File: config.mk
export PLATFORM = asap7
export DESIGN_NAME = ame_scale_arb
export DESIGN_NICKNAME = d
export VERILOG_FILES = /design/src/rtl/ame_scale_arb.sv
export SDC_FILE = /design/constraint.sdc
export NUM_CORES = 1
export LEC_CHECK = 0
export BUFFER_PORTS_ARGS = -buffer_cell BUFx2_ASAP7_75t_R
export CAP_MARGIN = 0
export CORE_AREA = 0.8 0.8 61.6 61.8
export CORNER = BC
export CTS_BUF_LIST = BUFx4_ASAP7_75t_R BUFx8_ASAP7_75t_R
export DETAILED_ROUTE_END_ITERATION = 10
export DIE_AREA = 0 0 62.4 62.6
export PLACE_DENSITY_LB_ADDON = 0.08
export SLEW_MARGIN = 20
export SYNTH_ARGS = -nofsm -noshare
export SYNTH_HDL_FRONTEND = slang
export SYNTH_SLANG_ARGS = --single-unit
File: constraint.sdc
# times in ps, capacitances in fF
create_clock -name clk_i -period 270 [get_ports clk_i]
set_clock_uncertainty 15 [all_clocks]
set_input_delay 13.5 -clock clk_i [delete_from_list [all_inputs] [get_ports clk_i]]
set_output_delay 13.5 -clock clk_i [all_outputs]
set_load 2 [all_outputs]
File: src/rtl/ame_scale_arb.sv
// ame_scale_arb: shares one ame_num_scale unit among NUM_REQ requesters behind a credit-guarded 2-entry response FIFO.
// Define AME_SCALE_ARB_RR_EN for round-robin arbitration; left undefined, the lowest requester index wins.
module ame_scale_arb #(
  parameter int NUM_REQ        = 4,
  parameter int COMP_DATA_BITS = 64,
  parameter int ID_BITS        = $clog2(NUM_REQ)
) (
  input  logic                                         clk_i,
  input  logic                                         rst_n_i,
  input  logic [NUM_REQ-1:0]                           req_valid_i,
  output logic [NUM_REQ-1:0]                           req_ready_o,
  input  logic [NUM_REQ-1:0][3:0][COMP_DATA_BITS-1:0]  req_data_i,
  output logic                                         scl_init_o,
  output logic [3:0][COMP_DATA_BITS-1:0]               scl_data_o,
  input  logic                                         scl_done_i,
  input  logic [$clog2(COMP_DATA_BITS)-1:0]            scl_shift_i,
  input  logic [3:0][COMP_DATA_BITS-1:0]               scl_data_i,
  output logic                                         rsp_valid_o,
  input  logic                                         rsp_ready_i,
  output logic [ID_BITS-1:0]                           rsp_id_o,
  output logic [$clog2(COMP_DATA_BITS)-1:0]            rsp_shift_o,
  output logic [3:0][COMP_DATA_BITS-1:0]               rsp_data_o
);

  localparam int SW = $clog2(COMP_DATA_BITS);
  typedef logic [3:0][COMP_DATA_BITS-1:0] tuple_t;

  logic               inflight_q, inflight_d;
  logic [ID_BITS-1:0] tag_q;
  logic [1:0]         fifo_cnt_q, fifo_cnt_d;
  logic               wr_ptr_q, rd_ptr_q;
  logic [ID_BITS-1:0] id_mem_q    [2];
  logic [SW-1:0]      shift_mem_q [2];
  tuple_t             data_mem_q  [2];
  logic               err_q, post_rst_q;

  logic               pop, push, can_issue, issue, gnt_found;
  logic [ID_BITS-1:0] gnt_id;
  logic [NUM_REQ-1:0] rot_valid;
  logic [2:0]         occ;

  assign rsp_valid_o = (fifo_cnt_q != 2'd0);
  assign pop         = rsp_valid_o & rsp_ready_i;
  assign push        = scl_done_i & inflight_q;
  assign occ         = {1'b0, fifo_cnt_q} + {2'b00, inflight_q};
  assign can_issue   = (occ - {2'b00, pop}) < 3'd2;

`ifdef AME_SCALE_ARB_RR_EN
  logic [ID_BITS-1:0] rr_ptr_q, rr_ptr_d;

  // Rotate so bit 0 is the requester at rr_ptr; the search is then a plain priority scan.
  assign rot_valid = NUM_REQ'({req_valid_i, req_valid_i} >> rr_ptr_q);
`else
  assign rot_valid = req_valid_i;
`endif

  always_comb begin
    int off;
    off       = 0;
    gnt_found = 1'b0;
    for (int i = 0; i < NUM_REQ; i++) begin
      if (!gnt_found && rot_valid[i]) begin
        gnt_found = 1'b1;
        off       = i;
      end
    end
`ifdef AME_SCALE_ARB_RR_EN
    gnt_id = ID_BITS'((int'(rr_ptr_q) + off) % NUM_REQ);
`else
    gnt_id = ID_BITS'(off);
`endif
  end

  // Requests are refused while reset is held so the grant is quiet from the first instant.
  assign issue       = can_issue & gnt_found & rst_n_i;
  assign req_ready_o = issue ? (NUM_REQ'(1) << gnt_id) : '0;
  assign scl_init_o  = issue;
  assign scl_data_o  = req_data_i[gnt_id];

  assign inflight_d = issue | (inflight_q & ~push);
  assign fifo_cnt_d = fifo_cnt_q + {1'b0, push} - {1'b0, pop};

`ifdef AME_SCALE_ARB_RR_EN
  assign rr_ptr_d = issue ? ID_BITS'((int'(gnt_id) + 1) % NUM_REQ) : rr_ptr_q;

  always_ff @(posedge clk_i or negedge rst_n_i) begin
    if (!rst_n_i) rr_ptr_q <= '0;
    else          rr_ptr_q <= rr_ptr_d;
  end
`endif

  always_ff @(posedge clk_i or negedge rst_n_i) begin
    if (!rst_n_i) begin
      inflight_q <= 1'b0;
      tag_q      <= '0;
      fifo_cnt_q <= '0;
      wr_ptr_q   <= 1'b0;
      rd_ptr_q   <= 1'b0;
      err_q      <= 1'b0;
      post_rst_q <= 1'b1;
      for (int k = 0; k < 2; k++) begin
        id_mem_q[k]    <= '0;
        shift_mem_q[k] <= '0;
        data_mem_q[k]  <= '0;
      end
    end else begin
      post_rst_q <= 1'b0;
      inflight_q <= inflight_d;
      fifo_cnt_q <= fifo_cnt_d;
      if (issue) tag_q <= gnt_id;
      if (push) begin
        id_mem_q[wr_ptr_q]    <= tag_q;
        shift_mem_q[wr_ptr_q] <= scl_shift_i;
        data_mem_q[wr_ptr_q]  <= scl_data_i;
        wr_ptr_q              <= ~wr_ptr_q;
      end
      if (pop) rd_ptr_q <= ~rd_ptr_q;
      // A done left over from before reset may land in the first cycle; that one is not an error.
      if (scl_done_i && !inflight_q && !post_rst_q) err_q <= 1'b1;
    end
  end

  assign rsp_id_o    = id_mem_q[rd_ptr_q];
  assign rsp_shift_o = shift_mem_q[rd_ptr_q];
  assign rsp_data_o  = data_mem_q[rd_ptr_q];

  a_no_push_full: assert property (@(posedge clk_i) disable iff (!rst_n_i)
    push |-> (fifo_cnt_q != 2'd2));
  a_err_sticky: assert property (@(posedge clk_i) disable iff (!rst_n_i)
    err_q |=> err_q);

endmodule
* Word level (Yosys, flattened, before mapping)
Cells that the tools add are included.
** Storage, ports and cells
- Register bits after elaboration :: 535
- Output and inout bits :: 526
- Word-level logic and storage cells :: 74
** Cells by class
- Add/sub/neg operators :: 4
- $lt $le $gt $ge :: 5
- Shifts and indexed selects :: 1
- Muxes and demuxes :: 28
- Bitwise gates (word level) :: 11
- Reductions and logical operators :: 8
** Operator list (number)
- $mux 256 :: 5
- $bmux 256 s2 :: 1
- $bwmux 512 :: 1
- $demux 256 s1 :: 1
- $mux 6 :: 4
- $bwmux 12 :: 1
- $mux 2 :: 6
- $demux 6 s1 :: 1
- $and 1x1->1 :: 5
- $mux 1 :: 5
- $bwmux 4 :: 1
- $ge 2x2->1 const B :: 2
- $logic_and 1x1->1 :: 4
- $mux 4 :: 1
- $not 1->2 :: 2
- $shl 1x2->4 const A :: 1
- $add 2x1->3 :: 1
- $logic_not 1->1 :: 3
- $lt 2x3->1 const B :: 1
- $lt 3x2->1 const B :: 1
- $not 1->1 :: 3
- $sub 3x1->3 :: 1
- $add 2x1->2 :: 1
- $demux 2 s1 :: 1
- 4 further kinds :: 4

* Longest topological paths before layout
Gate-level depths: netlist of run 1.
- Word-level depth :: 13
- Mapped depth :: 7
- Mapped depth without buffers :: 5

* Least setup slack after synthesis of run 1
Ideal clock, no wire load.
- Path type :: flip-flop to flip-flop
- Start :: reg inflight_q
- End :: reg data_mem_q[384] (netlist bit)
- Setup time :: 14.7 ps
- Arrival :: 163.9 ps
- Required time :: 240.3 ps
- Path slack :: 76.4 ps
- Cell stages (with the launch flop) :: 8
- Buffers on the path :: 4
- Path through :: DFFASRHQNx1 INVx2 AND3x1 BUFx3 BUFx4f BUFx6f BUFx6f AO21x1
** Between the ends
- Word-level cells in the longest chain between the ends :: 1
** RTL lines
- start, declared :: line 28 : logic inflight_q, inflight_d;
- start signal, assigned :: line 108 : inflight_q <= inflight_d;
- $and 1x1->1 :: line 44 : assign push = scl_done_i & inflight_q;
- end signal, assigned by index :: line 114 : data_mem_q[wr_ptr_q] <= scl_data_i;
- end, declared :: line 34 : tuple_t data_mem_q [2];
No other way between the ends.
A chain may end at the register's enable or synchronous reset.

==> results of run 1 <==
-- what timing repair did --
| item | CTS | global route |
|---|---|---|
| setup buffers | 12 | 25 |
| hold endpoints to repair | 1066 | 223 |
| hold buffers | 1360 | 373 |
| setup endpoints to repair | 267 | 327 |
| resized for setup | 169 | 143 |
| gates cloned | 9 | 23 |
| pin swaps | 31 | 34 |
-- worst register-to-register path, delay by kind of cell, from the launching register on --
kind	cells	stage delay, ps
and+or+nand+nor	2	91
buffers and inverters	4	71
DFF	1	47
AOI/OAI and AO/OA	1	10
-- metal layers --
metal / routed length, µm / global-route usage [%] / vias up
M3: 17700 / 22.1 / 3931
M6: 37 / 0.0616 / 12
M5: 3880 / 6.73 / 34
M4: 5740 / 8.67 / 1435
M7: 8 / 0 / -
M1: - / - / 20500
M2: 11900 / 18.8 / 32100
-- final cells by class --
class / instances / area (µm²)
fill: 17800 / 2860
timing repair buffer: 3783 / 294
multi-input combinational: 2645 / 263
sequential: 535 / 203
tie: 535 / 23.4
tap: 677 / 19.7
clock buffer: 114 / 18.0
inverter: 273 / 12.1
clock inverter: 11 / 0.816
-- logic make-up after synthesis --
family / share of synthesized area [%]
other: 0.00872
AO/OA/AOI/OAI: 32.7
buffers and inverters: 8.02
flip-flops: 40.5
AND/OR/NAND/NOR: 18.7
XOR/XNOR: 0.0960
-- final timing paths --
kind                              endpoint  cells past startpoint
max                        rsp_data_o[239]                      7
max reg2reg                 data_mem_q[24]                      7
min                        data_mem_q[381]                      8
min reg2reg                data_mem_q[146]                      2
max in group asynchronous  data_mem_q[251]                      6
min in group asynchronous  data_mem_q[377]                      5
-- sequential cells by signal, indices dropped and copies added, names as in the netlist --
| register | cells |
|---|---|
| wr_ptr_q | 1 |
| fifo_cnt_q | 2 |
| id_mem_q | 4 |
| inflight_q | 1 |
| data_mem_q | 512 |
| tag_q | 2 |
| shift_mem_q | 12 |
| rd_ptr_q | 1 |
-- metrics by stage --
| step | power (W) | hold WS (ps) | instances |
|---|---|---|---|
| 2_1_floorplan | 0.0130 | -18.4 | 4335 |
| 3_3_place_gp | 0.0167 | 14.9 | 6646 |
| 3_5_place_dp | 0.0167 | 14.8 | 6646 |
| 4_1_cts | 0.0210 | -62.5 | 8152 |
| 5_1_grt | 0.0224 | -0.215 | 8573 |
| 6_report | 0.0215 | 6.01 | 8573 |
-- layout by cell type, fill, tap and decap left out, drive strengths merged, types with 2 or more instances in the layout --
master	instances
INV	284
DFFASRHQN	535
NAND2	274
OA21	787
OR2	2
AO21	524
OA22	256
NOR2	262
BUF	3897
AND2	266
TIEHI	535
AND4	2
XNOR2	3
AND3	5
OR3	259
-- power by group --
group	switching (W)	internal [W]	leakage (nW)	total (W)
sequential	0.000946	0.00502	61.2	0.00597
clock	0.00123	0.00170	15.9	0.00292
combinational	0.00595	0.00667	373	0.0126
==> impl_metrics.json, run 1 <==
{
  "yosys-top-cells-count": "OA21x2, DFFASRHQNx1, AO21x1",
  "cts_sinks": 535,
  "nets": 9141,
  "place_ws_ps": 7.72,
  "cts_root_buf": "BUFx8",
  "synth_largest_area_cell": "DFFASRHQNx1",
  "rows": 225,
  "final_layout_size_suffix_gt1_share_pct": 67.3,
  "clockBufferDepth": 3,
  "synth-seq-cells": 535,
  "htreeDepth": 3,
  "cts_tree": "done",
  "grt_pass1_wl_um": 48200,
  "worst_slew_pin_slew_ps": 202,
  "leakagePower_nw": 450,
  "p_per_area_nw_per_um2": 25800,
  "cp_slowest_cell": "DFFASRHQNx1",
  "grt_use_total_pct": 11.4,
  "ys_types": 26,
  "synth_most_common_cell": "OA21x2",
  "dr.pass1.iters": 4,
  "cp_max_fo": 9,
  "ff2ff_setup_slack_ps": 24,
  "async_flop_share_pct": 100,
  "io_pins": 1820,
  "synth.area.top_cells": "DFFASRHQNx1, OA21x2, AO21x1, OA22x2, NAND2x1",
  "relSlewSlack_pct": 36.8,
  "cpLargestDelayFamily": "buffers and inverters",
  "drcViolationCount": 0,
  "fp.dieH_um": 62.6,
  "netlist_area_um2": 501,
  "finalHoldViolCount": 0,
  "min_period_ps": 289,
  "path_clk_slew_ps": 11,
  "crit_required_ps": 242,
  "min_path_type": "input port to flop",
  "fin_ws_ps": -19.0,
  "netlist_instances": 3801,
  "ys_warn_count": 1,
  "cp-startpoint": "rd_ptr_q",
  "violations": "negative setup slack",
  "synthFlopType": "DFFASRHQNx1",
  "totalWireLength_um": 39200,
  "hpwl_um": 32300,
  "max-vdd-ir-drop_uv": 6110,
  "io_buffers": 1819,
  "clk_latency_ps": 78,
  "maxSlewViolCount": 0,
  "postPlaceCellArea_um2": 668,
  "num_vias": 58000,
  "rsz0062_at_grt": "true",
  "fin_crit_sh_pct": 107,
  "die_area_um2": 3910,
  "fin_util_pct": 22.6,
  "fin_area_um2": 834,
  "area_growth_syn_to_layout_pct": 66.4,
  "core_area_um2": 3690,
  "wire_per_inst_um": 4.58,
  "hold_path_startpoint": "scl_data_i[125]",
  "cp_cell_sequence": "BUFx10, BUFx6f, BUFx12f, BUFx16f, NAND2x2, OA21x2, BUFx2",
  "initial_utilization_pct": 13.6,
  "grt_pass1_vias": 51400,
  "chipWidth_um": 62.4,
  "arrival_ps": 260,
  "crit_type": "flop to output port",
  "critPathCaptureType": "output port",
  "gp_congestion": 0.787,
  "yosysTopAreaCellShare_pct": 40.5,
  "setup_tns_ps": -1741,
  "grt_max_degree": 78,
  "grt_overflow_total": 0,
  "max_freq_mhz": 3460,
  "critPathBufInv": 5,
  "diodes": 0,
  "maxCapViolCount": 0,
  "r2r-start": "inflight_q",
  "setup_viol": 214,
  "slowest_delay_ps": 45,
  "synth-seq-area-share_pct": 40.5,
  "viasPerCell": 6.77,
  "start_kind": "flop",
  "ant_nets": 0,
  "status": "finished, violations left",
  "cts_buffers": 74,
  "syn_area_per_cell_um2": 0.132,
  "drt-initial-drc-count": 817
}
No activity file was read; power rests on OpenSTA's default activity.
==> run 2: changes to the inputs <==
--- a/config.mk
+++ b/config.mk
@@ -5,13 +5,14 @@
 export SDC_FILE = /design/constraint.sdc
 export NUM_CORES = 1
 export LEC_CHECK = 0
-export BUFFER_PORTS_ARGS = -buffer_cell BUFx2_ASAP7_75t_R
+export ABC_AREA = 1
+export BUFFER_PORTS_ARGS = -buffer_cell BUFx4_ASAP7_75t_R
 export CAP_MARGIN = 0
-export CORE_AREA = 0.8 0.8 61.6 61.8
+export CORE_AREA = 0.8 0.8 61.8 62
 export CORNER = BC
 export CTS_BUF_LIST = BUFx4_ASAP7_75t_R BUFx8_ASAP7_75t_R
 export DETAILED_ROUTE_END_ITERATION = 10
-export DIE_AREA = 0 0 62.4 62.6
+export DIE_AREA = 0 0 62.6 62.8
 export PLACE_DENSITY_LB_ADDON = 0.08
 export SLEW_MARGIN = 20
 export SYNTH_ARGS = -nofsm -noshare
==> run 2 against run 1 <==
  * First-iteration DRC count is 0.24% lower
  * Flip-flop and latch count unchanged
  * Register-to-register slack got worse by 22 ps
  * Core utilization increased by 4.1 points
  * Clock power shrank 5%
  * Critical path depth stayed put
  * The flow still finishes with violations (negative setup slack)
  * Via count is 9.0% higher
  * Cell count is 17% higher
  * Sequential share of layout area is 3.9 points lower
  * Hold slack worse by 0.73 ps
  * Largest power group unchanged
  * Count of clock-buffer cells in the layout down 10
  * Synthesized cell count grew 35%
==> impl_metrics.json, run 2 <==
{
  "status": "finished, violations left",
  "violations": "negative setup slack",
  "cp_max_fo": 19,
  "rows": 226,
  "max_freq_mhz": 3300,
  "netlist_instances": 5115,
  "finalHoldViolCount": 0,
  "r2r-start": "inflight_q",
  "cts_root_buf": "BUFx8",
  "drt-initial-drc-count": 815,
  "endpoint": "rsp_shift_o[1]",
  "dr.pass1.iters": 4,
  "clk_latency_ps": 73,
  "io_buffers": 1819,
  "gp_congestion": 0.651,
  "rsz0062_at_grt": "true",
  "mostFrequentLayoutCells": "BUFx2, BUFx4, NOR2x1",
  "setup_tns_ps": -4484,
  "drcViolationCount": 0,
  "die_area_um2": 3930,
  "synth_most_common_cell": "NOR2x1",
  "r2r_cells": 8,
  "cts_buffers": 70,
  "min_period_ps": 303,
  "place_ws_ps": 2.73,
  "multi_input_area_um2": 327,
  "totalWireLength_um": 36500,
  "final_layout_size_suffix_gt1_share_pct": 46.4,
  "syn_area_per_cell_um2": 0.115,
  "regArea_um2": 203,
  "clockBufferDepth": 3,
  "synthFlopType": "DFFASRHQNx1",
  "synth-seq-area-share_pct": 34.3,
  "min_path_type": "input port to flop",
  "nFillCells": 18600,
  "cts_tree": "done",
  "yosysTopAreaCellShare_pct": 34.3,
  "top_regs": "data_mem_q (512), shift_mem_q (12), id_mem_q (4)",
  "r2r-end": "data_mem_q[228]",
  "crit_type": "flop to output port",
  "maxSlewViolCount": 0,
  "grt_use_total_pct": 10.7,
  "ff2ff_setup_slack_ps": 2,
  "relSlewSlack_pct": 23.6,
  "synth_largest_area_cell": "DFFASRHQNx1",
  "leakagePower_nw": 566,
  "htreeDepth": 3,
  "async_flop_share_pct": 100,
  "fp.dieH_um": 62.8,
  "hold_path_startpoint": "req_valid_i[2]",
  "path_clk_slew_ps": 11,
  "netlist_area_um2": 591,
  "p_per_area_nw_per_um2": 24600,
  "arrival_ps": 274,
  "start_kind": "flop",
  "grt_overflow_total": 0,
  "worst_slew_pin_slew_ps": 244,
  "synth-seq-cells": 535,
  "ys_types": 23,
  "chipWidth_um": 62.6,
  "crit_required_ps": 242,
  "yosys-top-cells-count": "NOR2x1, AO21x1, INVx1",
  "num_vias": 63200,
  "ant_nets": 0,
  "nets": 10600,
  "fin_crit_sh_pct": 112,
  "final_common_cell": "BUFx2",
  "critPathCaptureType": "output port",
  "cp-startpoint": "rd_ptr_q",
  "hpwl_um": 30100,
  "maxCapViolCount": 0,
  "initial_utilization_pct": 15.9,
  "largest_reg_flops": 512,
  "fin_ws_ps": -32.6,
  "grt_max_degree": 107,
  "wire_per_inst_um": 3.65,
  "max-vdd-ir-drop_uv": 6170,
  "top_register": "data_mem_q",
  "diodes": 0,
  "grt_pass1_wl_um": 47400,
  "setup_viol": 287,
  "synth.area.top_cells": "DFFASRHQNx1, NOR2x1, AO21x1, AOI21x1, NAND2x1",
  "grt_pass1_vias": 58500,
  "io_pins": 1820,
  "viasPerCell": 6.32,
  "ys_warn_count": 1,
  "cts_sinks": 535,
  "core_area_um2": 3720,
  "area_growth_syn_to_layout_pct": 68.3
}
run 2: cell count changes after synthesis, sizes merged, moves of 26 or more:
cell and delta:
AO21 +263, AOI21 +520, BUF +26, INV +515
NAND2 +245, NOR2 +788, OA21 -786, OA22 -256
OAI21 +261, OR3 -259
run 2: where the power goes:
| group | internal (W) | total (W) | switching (W) |
|---|---|---|---|
| Combinational | 0.00855 | 0.0153 | 0.00676 |
| Clock | 0.00158 | 0.00278 | 0.00120 |
| Sequential | 0.00512 | 0.00636 | 0.00123 |
run 2: routing by layer:
layer | GRT usage, % | share of wire (%) | vias up | wire, µm
M7 | 0 | 0.0027 | - | 1
M6 | 0.296 | 0.29 | 18 | 105
M5 | 5.93 | 9.1 | 28 | 3330
M4 | 7.71 | 14 | 1304 | 5200
M3 | 18.8 | 42 | 3794 | 15100
M2 | 20.6 | 35 | 34500 | 12700
M1 | - | - | 23600 | -
run 2: area by class of cell:
| type | count | area share (%) |
|---|---|---|
| repair buffers | 3940 | 37.1 |
| inverters | 788 | 3.49 |
| clock inverters | 10 | 0.110 |
| tie cells | 535 | 2.35 |
| multi-input cells | 3418 | 32.9 |
| flip-flops and latches | 535 | 20.4 |
| clock buffers | 104 | 1.67 |
| well taps | 680 | 1.99 |
run 2: kinds of logic (layout without fill, tap and decap cells):
family	Yosys count	count (layout)	synth area share [%]
AO/OA/AOI/OAI	1572	1572	27.2
AND/OR/NAND/NOR	1843	1843	27.3
other	1	535	0.00741
buffers and inverters	1161	4842	11.1
flip-flops	535	535	34.3
XOR/XNOR	3	3	0.0815
run 2: what timing repair did:
item / CTS / global route
hold buffers: 1632 / 155
pin swaps: 17 / 66
endpoints found under the hold margin: 942 / 71
setup buffers: 6 / 51
endpoints found under the setup margin: 267 / 384
resized for setup: 84 / 358
gates cloned: 8 / 29
run 2: through the flow:
step	utilization [%]	cells	area, µm²	hold slack (ps)	power, W
after floorplan	-	5649	614	-18.4	0.0139
after global placement	22.0	8021	820	5.45	0.0189
after detailed placement	22.0	8021	820	5.25	0.0189
after CTS	25.9	9781	962	-68.3	0.0234
after global routing	26.7	10000	994	0.277	0.0255
final	26.7	10000	994	5.28	0.0244
run 2: worst min-delay path by stage:
stage	end	slack, ps	cells past startpoint
floorplan	data_mem_q[0]	-18	0
global placement	data_mem_q[177]	5	1
detailed placement	data_mem_q[177]	5	1
CTS	data_mem_q[452]	-68	2
global route	data_mem_q[182]	0.3	7
finish	tag_q[0]	5	8
run 2: worst max-delay path, cell delays in order, from the launching register on:
cell         delay [ps]
DFFASRHQNx1          45
BUFx6f               19
BUFx3                20
BUFx6f               14
BUFx12f              13
AND2x4               29
AOI21x1               9
BUFx4                21
==> run 3: changes to the inputs <==
--- a/config.mk
+++ b/config.mk
@@ -5,15 +5,17 @@
 export SDC_FILE = /design/constraint.sdc
 export NUM_CORES = 1
 export LEC_CHECK = 0
-export ABC_AREA = 1
+export ABC_AREA = 0
+export ABC_CLOCK_PERIOD_IN_PS = 270
 export BUFFER_PORTS_ARGS = -buffer_cell BUFx4_ASAP7_75t_R
 export CAP_MARGIN = 0
-export CORE_AREA = 0.8 0.8 61.8 62
+export CORE_AREA = 0.8 0.8 61.6 61.8
 export CORNER = BC
 export CTS_BUF_LIST = BUFx4_ASAP7_75t_R BUFx8_ASAP7_75t_R
 export DETAILED_ROUTE_END_ITERATION = 10
-export DIE_AREA = 0 0 62.6 62.8
+export DIE_AREA = 0 0 62.4 62.6
 export PLACE_DENSITY_LB_ADDON = 0.08
+export RECOVER_POWER = 50
 export SLEW_MARGIN = 20
 export SYNTH_ARGS = -nofsm -noshare
 export SYNTH_HDL_FRONTEND = slang
==> run 3 against run 2 <==
  * The run ends with max-slew violations, negative setup slack unresolved
  * Power shrank 4.8%
  * Count of clock-buffer cells in the layout grew 9
  * Fmax grew 4.3%
  * Combinational power shrank 7%
  * Design area shrank 11%
  * Clock power up 6%
  * Register-to-register slack got worse by 2 ps
  * Via count is 8.6% lower
  * Flip-flop and latch count is the same
  * Critical endpoint is now rsp_data_o[75]
  * Largest power group unchanged
==> impl_metrics.json, run 3 (same netlist as run 1, synthesis figures left out) <==
{
  "rows": 225,
  "die_area_um2": 3910,
  "final_layout_size_suffix_gt1_share_pct": 67.5,
  "crit_required_ps": 242,
  "min_path_type": "input port to flop",
  "relSlewSlack_pct": -8.21,
  "rsz0062_at_grt": "true",
  "area_growth_syn_to_layout_pct": 76.8,
  "fin_area_um2": 886,
  "core_area_um2": 3690,
  "chipWidth_um": 62.4,
  "path_clk_slew_ps": 11,
  "critPathCaptureType": "output port",
  "cp_slowest_cell": "DFFASRHQNx1",
  "dr.pass1.iters": 5,
  "diodes": 0,
  "critPathBufInv": 5,
  "fp.dieH_um": 62.6,
  "initial_utilization_pct": 13.6,
  "m2_length_um": 11800,
  "leakagePower_nw": 511,
  "viasPerCell": 6.79,
  "place_ws_ps": 28.4,
  "cpLargestDelayFamily": "buffers and inverters",
  "drt-initial-drc-count": 806,
  "wire_per_inst_um": 4.57,
  "nets": 9079,
  "p_per_area_nw_per_um2": 26200,
  "maxSlewViolCount": 39,
  "arrival_ps": 262,
  "setup_viol": 259,
  "gp_congestion": 0.777,
  "status": "finished, violations left",
  "cts_sinks": 535,
  "maxCapViolCount": 0,
  "max_freq_mhz": 3450,
  "crit_type": "flop to output port",
  "clockBufferDepth": 3,
  "ant_nets": 0,
  "grt_pass1_vias": 51900,
  "nFillCells": 17700,
  "finalHoldViolCount": 0,
  "cp_cell_sequence": "BUFx6f, BUFx3, BUFx6f, BUFx12f, NAND2x1, OA21x2, BUFx4",
  "wl_m3_um": 17300,
  "largest_reg_flops": 512,
  "io_buffers": 1819,
  "cts_tree": "done",
  "fin_ws_ps": -20.1,
  "grt_use_total_pct": 11.4,
  "min_period_ps": 290,
  "htreeDepth": 3,
  "clk_latency_ps": 78,
  "num_vias": 57800,
  "postPlaceCellArea_um2": 723,
  "violations": "max-slew violations, negative setup slack",
  "hpwl_um": 32300,
  "start_kind": "flop",
  "io_pins": 1820,
  "top_register": "data_mem_q",
  "grt_max_degree": 88,
  "grt_pass1_wl_um": 48300,
  "cp_common_cell": "BUFx6f",
  "top_regs": "data_mem_q (512), shift_mem_q (12), id_mem_q (4)",
  "cts_root_buf": "BUFx8",
  "drcViolationCount": 0,
  "final_common_cell": "BUFx4",
  "cts_buffers": 73,
  "fin_total_pwr_w": 0.0233,
  "max-vdd-ir-drop_uv": 5730,
  "mostFrequentLayoutCells": "BUFx4, BUFx2, OA21x2",
  "slowest_delay_ps": 48,
  "fin_crit_sh_pct": 107,
  "totalWireLength_um": 38900,
  "wl_m4_um": 6040,
  "cp_max_fo": 17,
  "grt_overflow_total": 0,
  "worst_slew_pin_slew_ps": 346
}
run 3: cell types whose count changed in the layout (fill, tap and decap cells not counted), moves of 259 or more:
cell | previous run | this run
AO21x1 | 785 | 524
AOI21x1 | 521 | 1
INVx1 | 784 | 270
NAND2x1 | 518 | 151
NOR2x1 | 1049 | 261
OA21x2 | 1 | 787
OAI21x1 | 262 | 1
OR3x1 | 0 | 259
run 3: worst reg2reg max path, stage by stage (launching register included):
cell	delay, ps
DFFASRHQNx1	46
BUFx2	22
INVx1	15
AND3x4	30
BUFx2	42
BUFx6f	30
NOR2x1	35
AO21x1	17
BUFx2	13
run 3: cell type report:
type                       count  area, µm²  area share (%)
clock buffer                 113       18.2            2.06
clock inverter                11      0.860          0.0970
inverter                     273       12.0            1.36
multi-input combinational   2645        266            30.0
sequential                   535        203            22.9
tap                          677       19.7            2.23
tie                          535       23.4            2.64
timing repair buffer        3722        343            38.8
run 3: worst paths after layout:
| check | start | endpoint | slack (ps) | depth (start not counted) |
|---|---|---|---|---|
| max in group asynchronous | rst_n_i | data_mem_q[221] | 63 | 8 |
| min reg2reg | data_mem_q[146] | data_mem_q[146] | 32 | 2 |
| min in group asynchronous | rst_n_i | data_mem_q[48] | 38 | 6 |
| min | scl_data_i[116] | data_mem_q[372] | 6 | 7 |
| max reg2reg | inflight_q | data_mem_q[360] | 0.5 | 8 |
| max | rd_ptr_q | rsp_data_o[75] | -20 | 7 |
run 3: metal layers:
layer,part of all wire [%],vias up,GRT usage (%)
M5,9.6,28,6.52
M3,44,3816,21.7
M4,16,1410,9.26
M6,0.054,6,0.0347
M1,-,20400,-
M2,30,32200,18.9
M7,0,-,0
run 3: through the flow:
step	instances	hold WS (ps)	util, %	setup TNS (ps)
finish	8511	5.93	24.0	-2835
global route	8511	-0.154	24.0	-7481
CTS	8177	-58.6	23.1	-5152
detailed placement	6659	19.9	19.6	0
global placement	6659	19.8	19.6	0
floorplan	4335	-18.4	-	0
run 3: timing repair:
action                                  CTS  global route
gates resized for setup                 201           260
endpoints found under the hold margin  1068           191
setup endpoints to repair               262           267
cloned                                   15            20
pin swaps                                36            77
hold buffers                           1364           290
setup buffers                            15            28
run 3: where the power goes:
part	switching (W)	internal (W)	total [W]
clock	0.00123	0.00173	0.00296
combinational	0.00615	0.00814	0.0143
sequential	0.000989	0.00502	0.00601
